[src/rtl/mem_stage_lsu_if.sv]
// Data-bus interface between the miniRV MEM stage (master) and the data
// memory or interconnect (slave). Single outstanding request: the master
// holds bus_req and the request fields stable until the slave pulses bus_ack.
interface mem_stage_lsu_if;
  logic        bus_req;
  logic        bus_we;
  logic [31:0] bus_addr;
  logic [31:0] bus_wdata;
  logic [3:0]  bus_wstrb;
  logic [31:0] bus_rdata;
  logic        bus_ack;

  modport master (
    output bus_req,
    output bus_we,
    output bus_addr,
    output bus_wdata,
    output bus_wstrb,
    input  bus_rdata,
    input  bus_ack
  );

  modport slave (
    input  bus_req,
    input  bus_we,
    input  bus_addr,
    input  bus_wdata,
    input  bus_wstrb,
    output bus_rdata,
    output bus_ack
  );
endinterface

[src/rtl/mem_stage_lsu.sv]
// miniRV MEM stage load/store unit.
// Sits between EX/MEM and MEM/WB. Non-memory instructions pass through in a
// single cycle; loads and stores go through a three-state FSM
// (IDLE -> BUSY -> DONE) that drives a single-outstanding req/ack bus, stalls
// the front of the pipeline, and hands MEM/WB a bubble until the access ends.
// Optional feature: define MISALIGN_CHK_EN to suppress misaligned accesses
// and flag them on misalign_err instead of issuing them on the bus.
module mem_stage_lsu (
  input  logic                   cpu_clk,
  input  logic                   cpu_rst_n,
  // EX/MEM side
  input  logic                   mem_rd_MEM_in,
  input  logic                   mem_wr_MEM_in,
  input  logic [1:0]             mem_size_MEM_in,
  input  logic                   mem_uns_MEM_in,
  input  logic [31:0]            alu_MEM_in,
  input  logic [31:0]            rs2_MEM_in,
  input  logic [4:0]             wR_MEM_in,
  input  logic                   rf_we_MEM_in,
  input  logic [31:0]            pc_MEM_in,
  // MEM/WB side
  output logic [4:0]             wR_MEM_out,
  output logic                   rf_we_MEM_out,
  output logic [31:0]            wD_MEM_out,
  output logic [31:0]            pc_MEM_out,
  // Pipeline control
  output logic                   stall_MEM,
  // Data bus
  mem_stage_lsu_if.master        bus,
  output logic                   misalign_err
);

  typedef enum logic [1:0] {
    S_IDLE = 2'd0,
    S_BUSY = 2'd1,
    S_DONE = 2'd2
  } state_t;

  state_t      state_q;
  logic [31:0] rdata_q;
  logic        bus_req_q;
  logic        bus_we_q;
  logic [31:0] bus_addr_q;
  logic [31:0] bus_wdata_q;
  logic [3:0]  bus_wstrb_q;

  logic [31:0] bus_wdata_d;
  logic [3:0]  bus_wstrb_d;
  logic [31:0] load_data;

  logic mem_op;
  logic is_byte;
  logic is_half;
  logic is_word;
  logic suppress;
  logic start;

  assign mem_op  = mem_rd_MEM_in | mem_wr_MEM_in;
  assign is_byte = (mem_size_MEM_in == 2'b00);
  assign is_half = (mem_size_MEM_in == 2'b01);
  // Size 11 is handled as a word access.
  assign is_word = mem_size_MEM_in[1];

`ifdef MISALIGN_CHK_EN
  logic mis;
  assign mis      = (is_half & alu_MEM_in[0]) | (is_word & (alu_MEM_in[1:0] != 2'b00));
  // A misaligned op never reaches the bus; it spends one cycle in MEM as a flagged bubble.
  assign suppress = mem_op & mis;
`else
  // Without the check, misaligned accesses go out using the plain lane rules.
  assign suppress = 1'b0;
`endif

  // An access starts only from IDLE; the caller qualifies with the state.
  assign start = mem_op & ~suppress;

  // Store lane replication and byte strobes for the access about to be issued.
  // NOTE: every always_comb output gets a default first so no path can leave it unassigned and infer a latch.
  always_comb begin
    bus_wdata_d = 32'h0;
    bus_wstrb_d = 4'b0000;
    if (mem_wr_MEM_in) begin
      if (is_byte) begin
        bus_wdata_d = {4{rs2_MEM_in[7:0]}};
        bus_wstrb_d = 4'b0001 << alu_MEM_in[1:0];
      end else if (is_half) begin
        bus_wdata_d = {2{rs2_MEM_in[15:0]}};
        bus_wstrb_d = alu_MEM_in[1] ? 4'b1100 : 4'b0011;
      end else begin
        bus_wdata_d = rs2_MEM_in;
        bus_wstrb_d = 4'b1111;
      end
    end
  end

  // Lane extraction and sign/zero extension of the captured load word.
  always_comb begin
    logic [7:0]  ld_byte;
    logic [15:0] ld_half;
    ld_byte = 8'h0;
    case (alu_MEM_in[1:0])
      2'd0:    ld_byte = rdata_q[7:0];
      2'd1:    ld_byte = rdata_q[15:8];
      2'd2:    ld_byte = rdata_q[23:16];
      default: ld_byte = rdata_q[31:24];
    endcase
    ld_half = alu_MEM_in[1] ? rdata_q[31:16] : rdata_q[15:0];
    if (is_byte) begin
      load_data = mem_uns_MEM_in ? {24'h0, ld_byte} : {{24{ld_byte[7]}}, ld_byte};
    end else if (is_half) begin
      load_data = mem_uns_MEM_in ? {16'h0, ld_half} : {{16{ld_half[15]}}, ld_half};
    end else begin
      load_data = rdata_q;
    end
  end

  // Access FSM with registered bus outputs; request fields are latched on entry to BUSY.
  // NOTE: sequential state uses non-blocking assignments so every register samples pre-edge values.
  always_ff @(posedge cpu_clk or negedge cpu_rst_n) begin
    if (!cpu_rst_n) begin
      state_q     <= S_IDLE;
      rdata_q     <= 32'h0;
      bus_req_q   <= 1'b0;
      bus_we_q    <= 1'b0;
      bus_addr_q  <= 32'h0;
      bus_wdata_q <= 32'h0;
      bus_wstrb_q <= 4'b0000;
    end else begin
      case (state_q)
        S_IDLE: begin
          if (start) begin
            state_q     <= S_BUSY;
            bus_req_q   <= 1'b1;
            bus_we_q    <= mem_wr_MEM_in;
            bus_addr_q  <= {alu_MEM_in[31:2], 2'b00};
            bus_wdata_q <= bus_wdata_d;
            bus_wstrb_q <= bus_wstrb_d;
          end
        end
        S_BUSY: begin
          // No timeout: the stage waits on the slave indefinitely.
          if (bus.bus_ack) begin
            state_q     <= S_DONE;
            rdata_q     <= bus.bus_rdata;
            bus_req_q   <= 1'b0;
            bus_we_q    <= 1'b0;
            bus_addr_q  <= 32'h0;
            bus_wdata_q <= 32'h0;
            bus_wstrb_q <= 4'b0000;
          end
        end
        S_DONE: begin
          state_q <= S_IDLE;
        end
        default: begin
          state_q <= S_IDLE;
        end
      endcase
    end
  end

  assign bus.bus_req   = bus_req_q;
  assign bus.bus_we    = bus_we_q;
  assign bus.bus_addr  = bus_addr_q;
  assign bus.bus_wdata = bus_wdata_q;
  assign bus.bus_wstrb = bus_wstrb_q;

  // Stall, writeback enable and writeback data seen by MEM/WB.
  always_comb begin
    stall_MEM     = 1'b0;
    rf_we_MEM_out = 1'b0;
    wD_MEM_out    = alu_MEM_in;
    case (state_q)
      S_IDLE: begin
        stall_MEM     = start;
        // Stalled or suppressed ops hand MEM/WB a bubble.
        rf_we_MEM_out = rf_we_MEM_in & ~mem_op;
      end
      S_BUSY: begin
        stall_MEM = 1'b1;
      end
      S_DONE: begin
        rf_we_MEM_out = rf_we_MEM_in;
        if (mem_rd_MEM_in) begin
          wD_MEM_out = load_data;
        end
      end
      default: begin
        stall_MEM = 1'b0;
      end
    endcase
    // Keep the pipeline free and MEM/WB quiet while reset is held.
    if (!cpu_rst_n) begin
      stall_MEM     = 1'b0;
      rf_we_MEM_out = 1'b0;
    end
  end

`ifdef MISALIGN_CHK_EN
  assign misalign_err = cpu_rst_n & (state_q == S_IDLE) & suppress;
`else
  assign misalign_err = 1'b0;
`endif

  assign wR_MEM_out = wR_MEM_in;
  assign pc_MEM_out = pc_MEM_in;

endmodule

[src/flat_wrapper.sv]
// flat-port wrapper written by rule: the top's interface ports become plain ports
module mem_stage_lsu_flat 
  (cpu_clk, cpu_rst_n, mem_rd_MEM_in, mem_wr_MEM_in, mem_size_MEM_in, mem_uns_MEM_in, alu_MEM_in, rs2_MEM_in, wR_MEM_in, rf_we_MEM_in, pc_MEM_in, wR_MEM_out, rf_we_MEM_out, wD_MEM_out, pc_MEM_out, stall_MEM, misalign_err, bus_bus_req, bus_bus_we, bus_bus_addr, bus_bus_wdata, bus_bus_wstrb, bus_bus_rdata, bus_bus_ack);
  mem_stage_lsu_if bus_i ();
  input  logic cpu_clk;
  input  logic cpu_rst_n;
  input  logic mem_rd_MEM_in;
  input  logic mem_wr_MEM_in;
  input  logic [1:0] mem_size_MEM_in;
  input  logic mem_uns_MEM_in;
  input  logic [31:0] alu_MEM_in;
  input  logic [31:0] rs2_MEM_in;
  input  logic [4:0] wR_MEM_in;
  input  logic rf_we_MEM_in;
  input  logic [31:0] pc_MEM_in;
  output logic [4:0] wR_MEM_out;
  output logic rf_we_MEM_out;
  output logic [31:0] wD_MEM_out;
  output logic [31:0] pc_MEM_out;
  output logic stall_MEM;
  output logic misalign_err;
  output wire logic [$bits(bus_i.bus_req)-1:0] bus_bus_req;
  output wire logic [$bits(bus_i.bus_we)-1:0] bus_bus_we;
  output wire logic [$bits(bus_i.bus_addr)-1:0] bus_bus_addr;
  output wire logic [$bits(bus_i.bus_wdata)-1:0] bus_bus_wdata;
  output wire logic [$bits(bus_i.bus_wstrb)-1:0] bus_bus_wstrb;
  input wire logic [$bits(bus_i.bus_rdata)-1:0] bus_bus_rdata;
  input wire logic [$bits(bus_i.bus_ack)-1:0] bus_bus_ack;
  assign bus_bus_req = bus_i.bus_req;
  assign bus_bus_we = bus_i.bus_we;
  assign bus_bus_addr = bus_i.bus_addr;
  assign bus_bus_wdata = bus_i.bus_wdata;
  assign bus_bus_wstrb = bus_i.bus_wstrb;
  assign bus_i.bus_rdata = bus_bus_rdata;
  assign bus_i.bus_ack = bus_bus_ack;
  mem_stage_lsu u_core (.cpu_clk(cpu_clk), .cpu_rst_n(cpu_rst_n), .mem_rd_MEM_in(mem_rd_MEM_in), .mem_wr_MEM_in(mem_wr_MEM_in), .mem_size_MEM_in(mem_size_MEM_in), .mem_uns_MEM_in(mem_uns_MEM_in), .alu_MEM_in(alu_MEM_in), .rs2_MEM_in(rs2_MEM_in), .wR_MEM_in(wR_MEM_in), .rf_we_MEM_in(rf_we_MEM_in), .pc_MEM_in(pc_MEM_in), .wR_MEM_out(wR_MEM_out), .rf_we_MEM_out(rf_we_MEM_out), .wD_MEM_out(wD_MEM_out), .pc_MEM_out(pc_MEM_out), .stall_MEM(stall_MEM), .bus(bus_i), .misalign_err(misalign_err));
endmodule
[config.mk]
export PLATFORM = ihp-sg13g2
export DESIGN_NAME = mem_stage_lsu_flat
export DESIGN_NICKNAME = d
export VERILOG_FILES = /design/src/rtl/mem_stage_lsu_if.sv /design/src/rtl/mem_stage_lsu.sv /design/src/flat_wrapper.sv
export SDC_FILE = /design/constraint.sdc
export NUM_CORES = 1
export LEC_CHECK = 0
export BUFFER_PORTS_ARGS = -buffer_cell sg13g2_buf_2
export CORE_ASPECT_RATIO = 1.1
export CORE_MARGIN = 22
export CORE_UTILIZATION = 23
export DETAILED_ROUTE_END_ITERATION = 12
export PLACE_DENSITY = 0.47
export SYNTH_ARGS = -nofsm -noshare
export SYNTH_HDL_FRONTEND = slang
export SYNTH_SLANG_ARGS = --single-unit
[constraint.sdc]
create_clock -name cpu_clk -period 1.7 [get_ports cpu_clk]
set_clock_uncertainty 0.2 [all_clocks]
set_input_delay 0.51 -clock cpu_clk [delete_from_list [all_inputs] [get_ports cpu_clk]]
set_output_delay 0.51 -clock cpu_clk [all_outputs]
set_load 0.01 [all_outputs]
==> flow_summary_export.csv, run 1 <==
group,metric,value,unit
status,status,"finished, violations left",
status,violations,"fanout limit, setup timing",
floorplan,initial_utilization,23.26,%
placed_design,dp_hpwl,27600,um
placed_design,gp_congestion,0.5947,
sta,slew_viol_final,0,
power_and_ir_drop,p_leak,1.980,uW
logic_synthesis,ys_ff_latch,102,
critical_path,endpoint_kind,"output port",
sta,max-slew-margin-rel,89.93,%
finish,drive_gt1_share,35.35,%
sta,fmax,0.4765,GHz
clock_network,htreeDepth,4,
logic_synthesis,yosysWarnings,1,
critical_path,critical_path_arrival,1.39,ns
clock_network,tritoncts,"built",
logic_synthesis,yosys.area.top_type_share,48.84,%
drt,drt_iter0_drc,223,
sta,fin_ws,-0.3987,ns
drt,drt_wl_total,32990,um
clock_network,cts.clk_slew.worst_paths,0.03,ns
logic_synthesis,synth_top_area_cell,"dfrbpq_1",
sta,min_period,2.099,ns
floorplan,nWellTaps,0,
grt,first_global_vias,5702,
clock_network,root_buffer,"buf_8",
clock_network,cts_buffers,17,
clock_network,clockBufferDepth,2,
power_and_ir_drop,p_per_area,673.3,nW/um2
sta,fin_crit_sh,123.5,%
finish,fin_nets,1045,
grt,grt_overflow_total,0,
drt,wire_per_inst,36.21,um
logic_synthesis,yosysSeqAreaShare,48.84,%
grt,grt_pass1_wl,46350,um
floorplan,dieArea,65010,um2
drt,drtAntennaViolNets,0,
sta,hold_viol,0,
logic_synthesis,synth_area_leaders,"dfrbpq_1, a22oi_1, mux2_1",
grt,grt_start_max_net_pins,17,
critical_path,critPathKind,"primary input to output port",
critical_path,cp.required,0.99,ns
power_and_ir_drop,ir_worst_vdd,11550,uV
placed_design,place_area,12370,um2
critical_path,start_kind,"primary input",
grt,antenna_found_initial,0,
floorplan,io_pins,284,
sta,rsz0062_at_grt,"true",
floorplan,placementRows,58,
run,cap_violations,0,
finish,design_area,13670,um2
finish,syn_to_final_growth,33.60,%
logic_synthesis,netlist_area,10230,um2
clock_network,cts.sinks,102,
drt,drc,0,
finish,antenna_cells,0,
critical_path,crit_fanout,7,
logic_synthesis,syn_area_per_cell,16.59,um2
drt,routed_via_density,5.856,
floorplan,fp.dieH,265.2,um
floorplan,core_area,43990,um2
placed_design,port_buffers,206,
floorplan,die_w,245.1,um
drt,vias,5335,
sta,max_slew.worst_pin.slew,0.2526,ns
logic_synthesis,yosysUniqueCellTypes,29,
logic_synthesis,syn_inst,617,
drt,dr.pass1.iters,5,
sta,hold_ws,0.08107,ns
clock_network,insertion_delay,0.30,ns
sta,finalSetupViolations,32,
grt,track_usage,6.658,%
min_path,hold_path.class,"register to register",
sta,fanout_violations,1,
[cell families (layout without fill, tap and decap cells)]
group	Yosys count	count (layout)	share of synthesized area [%]
AO/OA/AOI/OAI	196	196	19.83
buffers and inverters	182	474	15.54
flip-flops	102	102	48.84
AND/OR/NAND/NOR	92	92	7.910
multiplexers	44	44	7.804
other	1	3	0.07094
[per-layer routing]
layer	part of all wire, %	routed length, um	up-vias	track usage [%]
Metal5	0.12	39	-	0
Metal3	47	15450	92	11.05
Metal4	1.9	637	6	0.2583
Metal1	-	-	2733	-
Metal2	51	16860	2504	15.91
[timing repair]
item	4_1_cts	5_1_grt
setup endpoints to repair	33	34
hold buffers	0	0
resized for setup	31	29
setup buffers	8	6
pin swaps	15	13
[area by class of cell]
type                    instances  area (um2)
repair buffers                356        3645
tie cells                       3       21.77
multi-input cells             332        3696
fillers                      2970       30320
clock buffers                  17       749.3
inverters                      91       508.0
clock inverters                10       54.43
flip-flops and latches        102        4997
[flip-flops by register name, indices dropped and copies added, names as in the netlist]
signal / count
u_core.rdata_q: 32
u_core.bus.bus_wdata: 32
u_core.state_q: 2
u_core.bus.bus_wstrb: 4
u_core.bus.bus_addr: 30
u_core.bus.bus_we: 1
u_core.bus.bus_req: 1
[report_power, final]
group	switching (uW)	internal, uW	total, uW
clock	763	1430	2190
sequential	434	4360	4800
combinational	1100	1110	2220
total	2300	6910	9210
[worst max-delay path, stage by stage]
cell      delay [ns]
buf_16          0.06
nor2b_2         0.09
buf_2           0.09
a22oi_1         0.08
inv_1           0.04
a221oi_1        0.21
buf_2           0.14
a22oi_1         0.06
buf_2           0.10
[final timing paths]
| kind | startpoint | end | slack [ns] | depth (start not counted) |
|---|---|---|---|---|
| worst max-delay path | alu_MEM_in[1] | wD_MEM_out[8] | -0.40 | 9 |
| worst min register to register | u_core.bus.bus_wdata[19] | u_core.bus.bus_wdata[19] | 0.08 | 2 |
| worst min-delay path | u_core.bus.bus_wdata[19] | u_core.bus.bus_wdata[19] | 0.08 | 2 |
| worst max register to register | u_core.state_q[0] | u_core.bus.bus_addr[7] | 0.34 | 8 |
| max in group asynchronous | cpu_rst_n | u_core.bus.bus_wdata[24] | 0.39 | 5 |
| min in group asynchronous | cpu_rst_n | u_core.state_q[0] | 0.37 | 2 |
[through the flow]
stage | util [%] | total power, uW | setup slack (ns) | TNS [ns] | std cells
5_1_grt | 31.08 | 9623 | -0.4549 | -12.96 | 911
4_1_cts | 30.58 | 9254 | -0.4166 | -11.55 | 906
6_report | 31.08 | 9205 | -0.3987 | -10.89 | 911
3_5_place_dp | 28.12 | 6996 | -0.5461 | -15.95 | 871
2_1_floorplan | - | 5979 | -0.1772 | -3.488 | 619
3_3_place_gp | 28.12 | 6982 | -0.5544 | -15.40 | 871
[cells in the final DEF (no fill, tap or decap)]
| cell type | netlist | routed |
|---|---|---|
| buf_2 | 17 | 239 |
| dfrbpq_1 | 102 | 102 |
| inv_1 | 90 | 98 |
| a22oi_1 | 84 | 84 |
| buf_1 | 53 | 75 |
| a21oi_1 | 61 | 56 |
| mux2_1 | 44 | 44 |
| nand2_1 | 45 | 44 |
| o21ai_1 | 30 | 30 |
| buf_8 | 10 | 23 |
| buf_16 | 5 | 20 |
| buf_4 | 6 | 16 |
| a221oi_1 | 14 | 14 |
| nor2b_1 | 12 | 10 |
| nand3b_1 | 8 | 8 |
| a21o_1 | 7 | 6 |
| a21oi_2 | 0 | 5 |
| nand2b_1 | 5 | 5 |
| nor2b_2 | 2 | 4 |
| nor3_2 | 3 | 4 |
| nor2_2 | 1 | 3 |
| nand2_2 | 2 | 3 |
| nor2_1 | 5 | 3 |
| tielo | 1 | 3 |
| and2_1 | 3 | 2 |
| inv_4 | 1 | 2 |
| nor3_1 | 3 | 2 |
| inv_2 | 0 | 1 |
| a21o_2 | 0 | 1 |
| nand3_1 | 1 | 1 |
| and2_2 | 0 | 1 |
| nand4_1 | 1 | 1 |
| or2_1 | 1 | 1 |
[synth_stat cells]
cell type	number
dfrbpq_1	102
inv_1	90
a22oi_1	84
a21oi_1	61
buf_1	53
nand2_1	45
mux2_1	44
o21ai_1	30
buf_2	17
a221oi_1	14
nor2b_1	12
buf_8	10
nand3b_1	8
a21o_1	7
buf_4	6
buf_16	5
nand2b_1	5
nor2_1	5
and2_1	3
nor3_1	3
nor3_2	3
nand2_2	2
nor2b_2	2
inv_4	1
nand3_1	1
nand4_1	1
nor2_2	1
or2_1	1
tielo	1
Power figures use the tool's default switching activity.
==> run 2: changes to the inputs <==
- ABC_AREA: not set -> 1
- CTS_CLUSTER_SIZE: not set -> 4
- PLACE_DENSITY: 0.47 -> 0.46
==> run 2 against run 1 <==
The run still ends with fanout limit, setup timing unresolved. Synthesized cell count is 21% higher. Critical path depth stayed put. Register-to-register slack worse by 0.10 ns. Wire length is 3.0% higher. Clock-buffer cell count stayed put. Sequential cell count stayed put. Worst setup slack worse by 0.00054 ns. Hold slack better by 0.0046 ns.
==> flow_summary_export.csv, run 2 <==
group,metric,value,unit
critical_path,critPathKind,"primary input to output port",
clock_network,postCtsHoldBufs,0,
power_and_ir_drop,internal_power,6904,uW
sta,fin_crit_sh,123.5,%
placed_design,port_buffers,206,
finish,syn_to_final_growth,40.09,%
logic_synthesis,yosysMostFrequentCell,"nand2_1",
min_path,hold_path.class,"register to register",
grt,grt_start_max_net_pins,17,
sta,min_period,2.099,ns
finish,fill_cells,3087,
critical_path,endpoint_kind,"output port",
finish,layout_common_cells,"buf_2, nand2_1, o21ai_1",
placed_design,dp_hpwl,28000,um
min_path,worstHoldStart,"u_core.bus.bus_wdata[4]",
finish,layout_commonest_cell,"buf_2",
drt,drt_wl_total,33990,um
drt,vias,5784,
logic_synthesis,synth_comb_area_leader,"simple AND/OR/NAND/NOR gates",
critical_path,start_kind,"primary input",
finish,drive_gt1_share,36.72,%
logic_synthesis,synth_area_leaders,"dfrbpq_1, nand2_1, o21ai_1",
critical_path,cp.required,0.99,ns
finish,layout.cells.non_filler,1062,
critical_path,worstRegToRegCells,9,
critical_path,reg2reg_from,"u_core.state_q[0]",
floorplan,placementRows,59,
logic_synthesis,syn_inst,746,
run,cap_violations,0,
critical_path,crit_fanout,5,
sta,fin_tns_setup,-11.27,ns
logic_synthesis,yosysWarnings,1,
drt,wire_per_inst,32.00,um
placed_design,gp_congestion,0.5982,
critical_path,critical_path_arrival,1.39,ns
clock_network,cts.sinks,102,
logic_synthesis,netlist_area,10500,um2
floorplan,core_area,45390,um2
grt,grt_overflow_total,0,
floorplan,initial_utilization,23.13,%
power_and_ir_drop,power_frac_seq,50.4,%
sta,fin_ws,-0.3992,ns
clock_network,cts_buffers,17,
critical_path,rr_endpoint,"u_core.rdata_q[6]",
clock_network,root_buffer,"buf_8",
min_path,whs_endpoint,"u_core.bus.bus_wdata[4]",
floorplan,dieArea,66410,um2
finish,fin_util,32.41,%
logic_synthesis,synth_mux_area_share,2.074,%
grt,first_global_vias,6147,
critical_path,ff2ff_setup_slack,0.24,ns
logic_synthesis,ys_ff_latch,102,
floorplan,fp.dieH,268.1,um
power_and_ir_drop,p_switching,2456,uW
floorplan,io_pins,284,
drt,drt_iter0_drc,362,
grt,grt_pass1_wl,48120,um
sta,slew_viol_final,0,
power_and_ir_drop,p_per_area,636.5,nW/um2
logic_synthesis,synth_compound_area_share,16.54,%
power_and_ir_drop,ir_worst_vdd,16430,uV
logic_synthesis,yosys.area.top_type_share,47.59,%
status,violations,"fanout limit, setup timing",
drt,routed_via_density,5.446,
power_and_ir_drop,switching_share,26.24,%
finish,multi_input_comb_area,4369,um2
grt,track_usage,6.734,%
sta,max_slew.worst_pin.slew,0.2547,ns
finish,antenna_cells,0,
grt,antenna_found_initial,0,
sta,fmax,0.4764,GHz
floorplan,die_w,247.7,um
floorplan,nWellTaps,0,
sta,hold_viol,0,
placed_design,placed_cells,996,
logic_synthesis,synth_top_area_cell,"dfrbpq_1",
logic_synthesis,syn_area_per_cell,14.07,um2
logic_synthesis,netlist_top_cells_count,"nand2_1, o21ai_1, dfrbpq_1",
logic_synthesis,yosysUniqueCellTypes,26,
clock_network,htreeDepth,4,
sta,fanout_violations,1,
drt,drtAntennaViolNets,0,
sta,finalSetupViolations,32,
clock_network,clockBufferDepth,2,
finish,seqCellArea,4999,um2
power_and_ir_drop,combPwrFrac,26.1,%
sta,hold_ws,0.08572,ns
sta,max-slew-margin-rel,89.84,%
drt,dr.pass1.iters,6,
logic_synthesis,synth-simple-area-share,21.12,%
logic_synthesis,yosysSeqAreaShare,47.59,%
power_and_ir_drop,clockPowerShare,23.6,%
clock_network,insertion_delay,0.30,ns
clock_network,cts.clk_slew.worst_paths,0.03,ns
finish,fin_nets,1196,
clock_network,tritoncts,"built",
min_path,hold_depth,2,
sta,rsz0062_at_grt,"true",
status,status,"finished, violations left",
drt,drc,0,
logic_synthesis,synth-main-ff-cell,"dfrbpq_1",
power_and_ir_drop,p_leak,2.004,uW
logic_synthesis,synthXorXnorAreaFrac,0,%
[run 2: cell count changes in the layout (fill, tap and decap cells not counted), sizes merged, moves of 32 or more]
cell / before / now
nor2: 6 / 98
a22oi: 84 / 1
mux2: 44 / 12
nand2: 47 / 158
o21ai: 30 / 120
[run 2: critical path: stages]
cell and delay, ns:
buf_16 0.06, buf_1 0.07, o21ai_1 0.16, nand2_2 0.10, nor2_2 0.14, buf_2 0.13
nor2b_1 0.05, a21oi_2 0.07, buf_2 0.10
[run 2: layout make-up]
class | count | area share (%)
clock inverters | 10 | 0.3701
clock buffers | 17 | 5.094
repair buffers | 373 | 27.37
tie cells | 3 | 0.1480
flip-flops and latches | 102 | 33.98
multi-input cells | 475 | 29.70
inverters | 82 | 3.330
[run 2: stage by stage]
step | setup slack, ns | power, uW | instance area [um2]
global route | -0.4632 | 9854 | 14710
floorplan | -0.2043 | 5844 | 10630
finish | -0.3992 | 9362 | 14710
global placement | -0.4365 | 7063 | 12850
CTS | -0.3961 | 9423 | 14530
detailed placement | -0.4415 | 7055 | 12850
[run 2: worst max-delay path by stage]
| stage | from | end | cells past startpoint |
|---|---|---|---|
| 2_1_floorplan | mem_size_MEM_in[1] | wD_MEM_out[11] | 10 |
| 3_5_place_dp | alu_MEM_in[1] | wD_MEM_out[24] | 9 |
| 3_3_place_gp | mem_size_MEM_in[1] | wD_MEM_out[17] | 11 |
| 6_report | alu_MEM_in[1] | wD_MEM_out[18] | 9 |
| 4_1_cts | alu_MEM_in[1] | wD_MEM_out[31] | 9 |
| 5_1_grt | alu_MEM_in[1] | wD_MEM_out[30] | 12 |
[run 2: cell families after synthesis]
family                 after synthesis
and+or+nand+nor                    290
AOI/OAI and AO/OA                  173
buffers and inverters              168
DFF                                102
muxes                               12
other                                1
[run 2: repair_timing]
item,4_1_cts,5_1_grt
endpoints found under the setup margin,34,51
pin swaps,38,33
setup buffers,40,19
gates cloned,0,0
resized for setup,89,35
[run 2: metal layers]
| layer | share of wire, % | wire length (um) | vias up | track usage [%] |
|---|---|---|---|---|
| Metal4 | 2.9 | 995 | 0 | 0.2235 |
| Metal5 | 0 | 0 | - | 0 |
| Metal1 | - | - | 3045 | - |
| Metal3 | 47 | 16060 | 101 | 11.17 |
| Metal2 | 50 | 16930 | 2638 | 16.04 |
[run 2: power by group through the flow]
| stage | clock network (uW) | logic (uW) | registers [uW] |
|---|---|---|---|
| 2_1_floorplan | 0 | 1100 | 4750 |
| 5_1_grt | 2350 | 2720 | 4790 |
| 6_report | 2200 | 2440 | 4710 |
| 3_5_place_dp | 0 | 2320 | 4740 |
| 3_3_place_gp | 0 | 2320 | 4750 |
| 4_1_cts | 2260 | 2440 | 4720 |
==> run 3: changes to the inputs <==
- PLACE_DENSITY: 0.46 -> 0.48
==> run 3 against run 2 <==
The flow still finishes with violations (fanout limit, setup timing). Clock-buffer cell count stayed put. Sequential share of layout area up 0.64 points. Die area unchanged. Non-clock buffer count fell by 17. Critical path type unchanged. Highest routed layer unchanged.
==> flow_summary_export.csv, run 3 (synthesis gave the netlist of run 2 again) <==
group,metric,value,unit
status,status,"finished, violations left",
status,violations,"fanout limit, setup timing",
drt,drtAntennaViolNets,0,
critical_path,start_kind,"primary input",
critical_path,critPathKind,"primary input to output port",
critical_path,critical_path_arrival,1.39,ns
placed_design,place_ws,-0.4669,ns
floorplan,io_pins,284,
drt,vias,5717,
finish,syn_to_final_growth,37.48,%
clock_network,htreeDepth,4,
grt,antenna_found_initial,0,
power_and_ir_drop,ir_worst_vdd,8073,uV
sta,rsz0062_at_grt,"true",
finish,fin_nets,1179,
clock_network,cts.clk_slew.worst_paths,0.03,ns
sta,hold_viol,0,
power_and_ir_drop,p_leak,2.020,uW
drt,routed_via_density,5.471,
placed_design,placed_cells,1000,
finish,antenna_cells,0,
clock_network,tritoncts,"built",
critical_path,cp.required,0.99,ns
sta,max_slew.worst_pin.slew,0.2268,ns
floorplan,placementRows,59,
sta,slew_viol_final,0,
min_path,hold_path.class,"register to register",
finish,layout_common_cells,"buf_2, nand2_1, o21ai_1",
grt,grt_overflow_total,0,
floorplan,initial_utilization,23.13,%
run,cap_violations,0,
placed_design,port_buffers,206,
grt,first_global_vias,6097,
floorplan,nWellTaps,0,
sta,fanout_violations,1,
floorplan,dieArea,66410,um2
drt,dr.pass1.iters,4,
clock_network,cts.sinks,102,
sta,fin_crit_sh,123.6,%
floorplan,die_w,247.7,um
floorplan,fp.dieH,268.1,um
floorplan,core_area,45390,um2
critical_path,crit_fanout,8,
power_and_ir_drop,p_total,9344,uW
drt,drt_wl_total,32960,um
drt,drc,0,
drt,wire_per_inst,31.54,um
sta,min_period,2.101,ns
clock_network,root_buffer,"buf_8",
grt,track_usage,6.555,%
finish,layout_commonest_cell,"buf_2",
clock_network,clockBufferDepth,2,
clock_network,cts_buffers,17,
drt,drt_iter0_drc,179,
clock_network,insertion_delay,0.30,ns
clock_network,postCtsHoldBufs,0,
sta,max-slew-margin-rel,90.95,%
grt,grt_pass1_wl,47120,um
finish,layout.cells.non_filler,1045,
sta,fmax,0.4761,GHz
power_and_ir_drop,p_per_area,647.3,nW/um2
grt,grt_start_max_net_pins,17,
sta,fin_ws,-0.4005,ns
finish,drive_gt1_share,36.08,%
critical_path,endpoint_kind,"output port",
sta,finalSetupViolations,32,
placed_design,dp_hpwl,27810,um
placed_design,gp_congestion,0.5946,
## run 3: changes by cell type in the layout (fill, tap and decap cells not counted), sizes merged
cell	previous run	this run
buf	390	373
## run 3: worst paths after layout
path / from / endpoint / slack [ns] / cells past startpoint
worst max register to register: u_core.state_q[0] / u_core.bus.bus_wdata[1] / 0.38 / 10
worst min-delay path: u_core.bus.bus_wdata[20] / u_core.bus.bus_wdata[20] / 0.09 / 2
worst max-delay path: mem_size_MEM_in[1] / wD_MEM_out[14] / -0.40 / 10
worst min register to register: u_core.bus.bus_wdata[20] / u_core.bus.bus_wdata[20] / 0.09 / 2
max in group asynchronous: cpu_rst_n / u_core.bus.bus_addr[16] / 0.44 / 4
min in group asynchronous: cpu_rst_n / u_core.state_q[0] / 0.38 / 2
## run 3: critical path: stages
cell	delay [ns]
buf_16	0.06
buf_4	0.09
inv_16	0.03
nand3_1	0.10
buf_4	0.13
buf_8	0.09
o21ai_1	0.12
nor2_1	0.08
a21oi_2	0.08
buf_2	0.10
## run 3: metrics by stage
| step | setup TNS, ns | hold slack [ns] | cell area (um2) | util (%) |
|---|---|---|---|---|
| 2_1_floorplan | -5.557 | 0.08976 | 10630 | - |
| 3_3_place_gp | -13.22 | 0.07562 | 12940 | 28.51 |
| 3_5_place_dp | -14.00 | 0.07885 | 12940 | 28.51 |
| 4_1_cts | -11.08 | 0.08876 | 14290 | 31.49 |
| 5_1_grt | -14.11 | 0.1066 | 14440 | 31.80 |
| 6_report | -11.12 | 0.08602 | 14440 | 31.80 |
## run 3: layer usage
metal | share of wire, % | global-route usage (%) | up-vias | routed length, um
Metal1 | - | - | 3002 | -
Metal5 | 0 | 0 | - | 0
Metal3 | 47 | 10.98 | 83 | 15650
Metal2 | 51 | 15.56 | 2632 | 16720
Metal4 | 1.8 | 0.1381 | 0 | 589
## run 3: area by class of cell
class / instances / area, um2
clock buffer: 17 / 749.3
sequential: 102 / 4999
fill: 3085 / 30950
timing repair buffer: 356 / 3743
clock inverter: 10 / 54.43
tie: 3 / 21.77
inverter: 82 / 513.5
multi-input combinational: 475 / 4355
## run 3: power breakdown
group,internal [uW],switching (uW),total [uW]
Combinational,1090,1340,2430
Sequential,4400,327,4730
Clock,1430,753,2180
## run 3: what timing repair did
item                                   in CTS  in global routing
setup endpoints to repair                  33                 49
pin swaps                                  26                 25
resized for setup                          70                 23
setup buffers                              17                  6
endpoints found under the hold margin       0                  0
gates cloned                                0                  0
